## src/rtl/axis_ready_pipeline_mover_pkg.sv

```systemverilog
// Shared helpers for the ready-pipelined AXI-stream slice: pointer sizing and
// parameter legality, so that an illegal configuration stops elaboration.
package axis_ready_pipeline_mover_pkg;

  function automatic int clog2(input int n);
    int r;
    r = 0;
    while ((1 << r) < n) r++;
    return (r < 1) ? 1 : r;
  endfunction

  // Fewer than READY_DEEP+1 entries cannot absorb the beats already accepted on stale ready.
  function automatic bit params_legal(input int ready_deep, input int depth);
    return (ready_deep >= 1) && (depth >= ready_deep + 1);
  endfunction

endpackage

```

## src/rtl/axis_ready_pipeline_mover_delay_line.sv

```systemverilog
// axis_ready_delay_line: STAGES-deep, reset-to-0 bit shift register for
// ready/credit paths.
module axis_ready_delay_line #(
  parameter int STAGES = 1
) (
  input  logic clk,
  input  logic rst,
  input  logic d_i,
  output logic q_o
);

  logic [STAGES-1:0] pipe_q;

  if (STAGES == 1) begin : g_one
    always_ff @(posedge clk) begin
      if (rst) pipe_q[0] <= 1'b0;
      else     pipe_q[0] <= d_i;
    end
  end else begin : g_multi
    always_ff @(posedge clk) begin
      if (rst) pipe_q <= '0;
      else     pipe_q <= {pipe_q[STAGES-2:0], d_i};
    end
  end

  assign q_o = pipe_q[STAGES-1];

endmodule

```

## src/rtl/axis_ready_pipeline_mover.sv

```systemverilog
// AXI-stream slice with a registered ready path: a circular skid buffer soaks up
// the beats accepted while the READY_DEEP-stage ready pipe catches up.
module axis_ready_pipeline_mover
  import axis_ready_pipeline_mover_pkg::*;
#(
  parameter int               WIDTH      = 1,
  parameter int               READY_DEEP = 1,
  parameter int               DEPTH      = 2 * READY_DEEP,
  parameter bit               DATA_INIT  = 1'b0,
  parameter logic [WIDTH-1:0] DATA_DEF   = '0
) (
  input  logic             clk,
  input  logic             rst,
  input  logic             s_in_valid,
  output logic             s_in_ready,
  input  logic [WIDTH-1:0] s_in_data,
  output logic             m_out_valid,
  input  logic             m_out_ready,
  output logic [WIDTH-1:0] m_out_data,
  output logic             move_valid,
  output logic             ovf
);

  localparam int PW = clog2(DEPTH);
  localparam int OW = clog2(DEPTH + 1);
  localparam logic [PW-1:0] PTR_LAST = PW'(DEPTH - 1);
  localparam logic [OW-1:0] OCC_FULL = OW'(DEPTH);
  localparam logic [OW-1:0] RDY_LIM  = OW'(DEPTH - READY_DEEP);

  if (!params_legal(READY_DEEP, DEPTH)) begin : g_bad_params
    $error("axis_ready_pipeline_mover: need READY_DEEP >= 1 and DEPTH >= READY_DEEP+1");
  end

  logic [WIDTH-1:0] mem_q [DEPTH];
  logic [PW-1:0]    wr_ptr_q, rd_ptr_q;
  logic [OW-1:0]    occ_q, occ_d;
  logic             ovf_q;
  logic             push, pop, full, wr_en, ready_d;

  assign full  = (occ_q == OCC_FULL);
  assign push  = s_in_valid & s_in_ready;
  assign pop   = m_out_valid & m_out_ready;
  // A push into a full buffer without a pop is dropped and flagged, never stored.
  assign wr_en = push & (~full | pop);

  always_comb begin
    occ_d = occ_q;
    if (wr_en & ~pop)      occ_d = occ_q + 1'b1;
    else if (~wr_en & pop) occ_d = occ_q - 1'b1;
  end

  assign ready_d = (occ_d <= RDY_LIM);

  axis_ready_delay_line #(
    .STAGES (READY_DEEP)
  ) u_ready_pipe (
    .clk (clk),
    .rst (rst),
    .d_i (ready_d),
    .q_o (s_in_ready)
  );

  always_ff @(posedge clk) begin
    if (rst) begin
      wr_ptr_q <= '0;
      rd_ptr_q <= '0;
      occ_q    <= '0;
      ovf_q    <= 1'b0;
    end else begin
      occ_q <= occ_d;
      if (wr_en) wr_ptr_q <= (wr_ptr_q == PTR_LAST) ? '0 : wr_ptr_q + 1'b1;
      if (pop)   rd_ptr_q <= (rd_ptr_q == PTR_LAST) ? '0 : rd_ptr_q + 1'b1;
      if (push & full & ~pop) ovf_q <= 1'b1;
    end
  end

  if (DATA_INIT) begin : g_mem_init
    always_ff @(posedge clk) begin
      if (rst) begin
        for (int i = 0; i < DEPTH; i++) mem_q[i] <= DATA_DEF;
      end else if (wr_en) begin
        mem_q[wr_ptr_q] <= s_in_data;
      end
    end
  end else begin : g_mem_plain
    always_ff @(posedge clk) begin
      if (wr_en) mem_q[wr_ptr_q] <= s_in_data;
    end
  end

  assign m_out_valid = (occ_q != '0);
  assign m_out_data  = mem_q[rd_ptr_q];
  assign move_valid  = push;
  assign ovf         = ovf_q;

endmodule

```

## config.mk

```make
export PLATFORM = asap7
export DESIGN_NAME = axis_ready_pipeline_mover
export DESIGN_NICKNAME = d
export VERILOG_FILES = /design/src/rtl/axis_ready_pipeline_mover_pkg.sv /design/src/rtl/axis_ready_pipeline_mover_delay_line.sv /design/src/rtl/axis_ready_pipeline_mover.sv
export SDC_FILE = /design/constraint.sdc
export NUM_CORES = 1
export LEC_CHECK = 0
export CAP_MARGIN = 20
export CORE_AREA = 1.2 1.2 5.3 5.5
export CORNER = BC
export DETAILED_ROUTE_END_ITERATION = 6
export DIE_AREA = 0 0 6.5 6.7
export DONT_BUFFER_PORTS = 1
export PLACE_DENSITY = 0.68
export SLEW_MARGIN = 20
export SYNTH_ARGS = -nofsm -noshare
export SYNTH_HDL_FRONTEND = slang
export SYNTH_HIERARCHICAL = 1
export SYNTH_MINIMUM_KEEP_SIZE = 0
export SYNTH_SLANG_ARGS = --single-unit
```

## constraint.sdc

```tcl
# times in ps, capacitances in fF
create_clock -name clk -period 140 [get_ports clk]
set_input_delay 0 -clock clk [delete_from_list [all_inputs] [get_ports clk]]
set_output_delay 0 -clock clk [all_outputs]
set_load 5 [all_outputs]
```

; Word-level counts from Yosys, hierarchy flattened
; Memory sizes are Yosys's and may differ from the RTL's. A register that Yosys moved wholly into a read port is not among the register bits.
; Cells that the tools add are included.
[classes]
eq_ne = 1
n_bitwise = 11
add_sub_neg = 4
n_lt_le_gt_ge = 1
reduce_logical = 1
muxes = 8
[ops]
columns = cell, n
row1 = $and A1 B1 Y1, 7
row2 = $mux W1, 6
row3 = $mux W2, 2
row4 = $not A1 Y1, 3
row5 = $add A1 B1 Y1 const B, 2
row6 = $add A2 B1 Y2 const B, 1
row7 = $eq A2 B2 Y1 const B, 1
row8 = $le A2 B1 Y1 const B, 1
row9 = $reduce_bool A2 Y1, 1
row10 = $sub A2 B1 Y2 const B, 1
row11 = $or A1 B1 Y1, 1
[word_totals]
input_bits = 5
mem_count = 1
register_bits = 6
out_inout_bits = 5
wordCells = 32
mem_bits_rw = 2
[mem_list]
columns = name, depth, word_bits, rd, rd_ports_with_merged_regs, write_ports, line_no
row1 = mem_q, 2, 1, 1, 1, 1, axis_ready_pipeline_mover.sv:34  ; logic [WIDTH-1:0] mem_q [DEPTH];

; Logic depth before layout (Yosys ltp)
[depth]
depth_word = 9
mapped_depth = 6

; Modules after synthesis
; Netlist, hierarchy kept.
[by_module_without_submodules]
columns = mod, n_inst, area_each_um2, cells_per_inst
row1 = axis_ready_pipeline_mover, 1, 6.561, 47
row2 = axis_ready_delay_line, 1, 0.539, 4

; Worst setup path after synthesis
; No wires, ideal clock.
[synth_timing]
path_kind = register -> register
start = register u_ready_pipe.pipe_q (netlist: u_ready_pipe/q_o)
end = register u_ready_pipe.pipe_q (netlist: u_ready_pipe/q_o)
arrival_time_ps = 146.1
setup_ps = 14.9
stages_incl_launch_ff = 7
path_slack_ps = -20.9
path_cell_list = DFFHQNx1 > INVx1 > NAND2x2 > AO21x1 > AO221x1 > BUFx6f > AND2x4
[synth_via]
elab_chain_len = 7
[synth_lines]
columns = element, line_no
row1 = from (decl), axis_ready_pipeline_mover_delay_line.sv:12  ; logic [STAGES-1:0] pipe_q;
row2 = $and A1 B1 Y1 *, axis_ready_pipeline_mover.sv:41  ; assign push = s_in_valid & s_in_ready;
row3 = $and A1 B1 Y1 *, axis_ready_pipeline_mover.sv:44  ; assign wr_en = push & (~full | pop);
row4 = $not A1 Y1, axis_ready_pipeline_mover.sv:49  ; else if (~wr_en & pop) occ_d = occ_q - 1'b1;
row5 = $and A1 B1 Y1, axis_ready_pipeline_mover.sv:49
row6 = $mux W2, axis_ready_pipeline_mover.sv:49
row7 = $mux W2 *, axis_ready_pipeline_mover.sv:48  ; if (wr_en & ~pop) occ_d = occ_q + 1'b1;
row8 = $le A2 B1 Y1 *, axis_ready_pipeline_mover.sv:52  ; assign ready_d = (occ_d <= RDY_LIM);
row9 = named net ready_d, axis_ready_pipeline_mover.sv:38  ; logic push, pop, full, wr_en, ready_d;
; The timed path passes the listed nets; every way through them passes the cells marked *.
; A chain may end at the register's enable or synchronous reset.

; Worst setup path after layout
[layout_timing]
start = register occ_q[1]
end = register occ_q[0]
[layout_via]
elab_chain_len = 8
[layout_lines]
columns = element, line_no
row1 = from (decl), axis_ready_pipeline_mover.sv:36  ; logic [OW-1:0] occ_q, occ_d;
row2 = from (signal assigned), axis_ready_pipeline_mover.sv:67  ; occ_q <= '0;
row3 = from (signal assigned), axis_ready_pipeline_mover.sv:70  ; occ_q <= occ_d;
row4 = $reduce_bool A2 Y1 / $eq A2 B2 Y1 (equally long branches), "axis_ready_pipeline_mover.sv:91, axis_ready_pipeline_mover.sv:40"
row5 = $and A1 B1 Y1 / $not A1 Y1 (equally long branches), "axis_ready_pipeline_mover.sv:42, axis_ready_pipeline_mover.sv:44"
row6 = $or A1 B1 Y1, axis_ready_pipeline_mover.sv:44
row7 = $and A1 B1 Y1, axis_ready_pipeline_mover.sv:44
row8 = $not A1 Y1, axis_ready_pipeline_mover.sv:49
row9 = $and A1 B1 Y1, axis_ready_pipeline_mover.sv:49
row10 = $mux W2, axis_ready_pipeline_mover.sv:49
row11 = $mux W2 *, axis_ready_pipeline_mover.sv:48
; Every way passes the cells marked *; elsewhere a longest branch is shown, timed or not.

==> summary.txt <==
Route
  – Total length of routed wires: 105 um
  – Vias per cell: 4.70
  – WL/cell: 1.06 um
  – Vias: 465
  – Antenna viol nets, final: 0
  – Starting DRT DRC Count: 3
  – Remaining DRCs: 0
  – Drt first pass iters: 2

GRT
  – Total grt overflow: 0
  – GRT Util Overall: 0.0355
  – Largest net degree at the start of global routing: 8
  – Vias in the first global route: 495
  – Global-route wire length before repair: 192 um

Worst hold path
  – Hold path start: m_out_ready
  – Hold path depth: 3
  – Worst Hold Class: in2reg
  – Hold Path End: occ_q[1]$_SDFF_PP0_

Clock tree
  – CTS root buf: BUFx2
  – Num CTS Buffers: 3
  – Latest clock arrival within the worst-skew pair: 28 ps
  – Resize count post-CTS: 0
  – CTS tree: done
  – Clk slew on worst S/H paths: 13 ps
  – # clock sinks: 9
  – Number of H-tree levels: 1
  – Clock Path Buffers: 2

Timing
  – Relative slew slack: 0.878
  – Tmin final: 136 ps
  – Max Clk Rate: 7330 MHz
  – Final setup violation count: 0
  – Fin. max-slew vios: 0
  – Fin. Hold Viols: 0
  – RSZ-0062 raised after global routing: false
  – Worst Skew: 1.22 ps
  – Worst slew pin tran: 39.0 ps
  – Period utilization: 0.974
  – Setup ws final: 3.63 ps

Floorplanning
  – Initial Util: 0.433
  – Core footprint: 16.4 sq um
  – Die Wd: 6.50 um
  – I/O pin count: 10
  – DIE AREA: 43.6 sq um
  – Rows: 15
  – Die H: 6.70 um

Worst setup path
  – Worst Setup End Kind: register
  – Critical path class: reg2reg
  – R2R depth: 5
  – Worst Path Required: 161 ps
  – R2r endpoint: occ_q[0]$_SDFF_PP0_
  – Critical path fanouts, max: 4
  – Register-to-register setup slack: 4 ps
  – Setup crit start kind: register
  – Critical R2R Launch: occ_q[1]$_SDFF_PP0_
  – Arr. time, crit path: 158 ps

Finish
  – Ant diodes: 0
  – Fin util: 0.568
  – Nets: 75
  – Syn-to-layout area delta: 31.2%
  – Fill count: 80
  – Ratio of cells with drive above 1 in the final layout: 0.565

Yosys
  – Top cells by area, synth: DFFHQNx1 (37%), OA21x2 (8.6%), AND2x4 (6.2%), BUFx6f (6.2%), NAND2x1 (4.9%)
  – Net Count, Synth: 56
  – Main flop type after synthesis: DFFHQNx1
  – Cell taking the most area after synthesis: DFFHQNx1
  – Post-synth top area share: 0.370
  – Top cells by count, synth: DFFHQNx1 (9), INVx1 (6), OA21x2 (6), NAND2x1 (4)
  – Yosys warnings: 33
  – Post-Synthesis Cells: 51
  – Avg Inst Size Synth: 0.139 sq um
  – Mapped cell area: 7.10 sq um
  – Register area share after synthesis: 0.370
  – Synth unique cells: 19
  – #FFs+latches synth: 9
  – FFs w/ async S/R, synth: 0
  – Top-count cell post-synth: DFFHQNx1

Place
  – Port bufs: 0
  – HPWL Detailed: 84.1 um
  – Placer Congestion: 0.461
  – Pre-CTS WS: -0.736 ps

Run
  – Maxcap violations: 0

Pwr
  – Power Dens Cells: 27300 mW/mm^2
  – Peak supply drop: 8.22 mV
  – Static Leak: 5.72 nW
  – Power, Total: 255 uW

Outcome
  – Outcome: finished clean
power by group:
| group | switching, mW | total [mW] | internal (mW) |
|---|---|---|---|
| Clock | 0.0333 | 0.0711 | 0.0378 |
| Sequential | 0.00766 | 0.117 | 0.110 |
| Combinational | 0.0302 | 0.0662 | 0.0360 |
| Total | 0.0711 | 0.255 | 0.184 |
metal layers:
metal,vias up,track usage,routed length [um]
M5,0,0.0154,2
M3,16,0.0678,50
M1,203,-,-
M6,0,0,0
M7,-,0,0
M4,6,0.0184,8
M2,240,0.0726,44
worst max-delay path, stage by stage (launching register included):
cell      delay, ps
DFFHQNx1         50
AND2x4           23
INVx5             5
AND4x1           21
AO221x1          16
AND2x4           14
how the worst max path moves through the flow:
stage               slack (ps)                        start  cells after the start                          end
floorplan                   -7  u_ready_pipe/q_o$_SDFF_PP0_                      6  u_ready_pipe/q_o$_SDFF_PP0_
global placement             1          occ_q[1]$_SDFF_PP0_                      5          occ_q[0]$_SDFF_PP0_
detailed placement        -0.7          occ_q[1]$_SDFF_PP0_                      5          occ_q[0]$_SDFF_PP0_
CTS                          4          occ_q[1]$_SDFF_PP0_                      5          occ_q[0]$_SDFF_PP0_
global route               0.7          occ_q[1]$_SDFF_PP0_                      5          occ_q[0]$_SDFF_PP0_
finish                       4          occ_q[1]$_SDFF_PP0_                      5          occ_q[0]$_SDFF_PP0_
final cells by class:
| class | instances | area [sq um] | share of cell area |
|---|---|---|---|
| Clock buffer | 4 | 0.292 | 0.0313 |
| Tap cell | 30 | 0.875 | 0.0939 |
| Timing Repair Buffer | 17 | 1.46 | 0.156 |
| Multi-Input combinational cell | 31 | 3.62 | 0.388 |
| Inverter | 8 | 0.452 | 0.0485 |
| Sequential cell | 9 | 2.62 | 0.282 |
timing repair:
item | CTS | global route
hold buffers | 10 | 0
setup buffers | 0 | 0
endpoints found under the hold margin | 9 | 0
endpoints found under the setup margin | 0 | 0
kinds of logic (layout without fill, tap and decap cells):
logic type      after synthesis  count (layout)  share of synthesized area
xor+xnor                      1               1                     0.0226
flops                         9               9                      0.370
compound gates               13              13                      0.214
simple gates                 17              17                      0.273
buf+inv                      11              29                      0.121
through the flow:
step                      instance area, sq um  hold slack, ps  instances  setup TNS (ps)
final                                     9.32           0.942         99               0
after global routing                      9.32           0.987         99               0
after CTS                                 9.32           0.954         99               0
after detailed placement                  8.30           -3.88         85          -0.736
after global placement                    8.30           -3.70         85               0
after floorplan                           7.13           -4.52         51           -10.9
placed cells by master (no fill, tap or decap):
cell type,synthesis,final
AND2x4,3,3
AND3x1,3,3
AND4x1,2,2
AO211x2,1,1
AO21x1,3,3
AO221x1,2,2
AOI21x1,1,1
BUFx2,0,14
BUFx3,0,5
BUFx6f,3,2
DFFHQNx1,9,9
INVx1,6,5
INVx2,1,1
INVx3,0,1
INVx5,1,1
NAND2x1,4,4
NAND2x2,1,1
NAND3x1,1,1
NOR2x2,2,2
OA21x2,6,6
OR2x2,1,1
XOR2x2,1,1
Note: power is estimated with default switching activity, not from simulation.
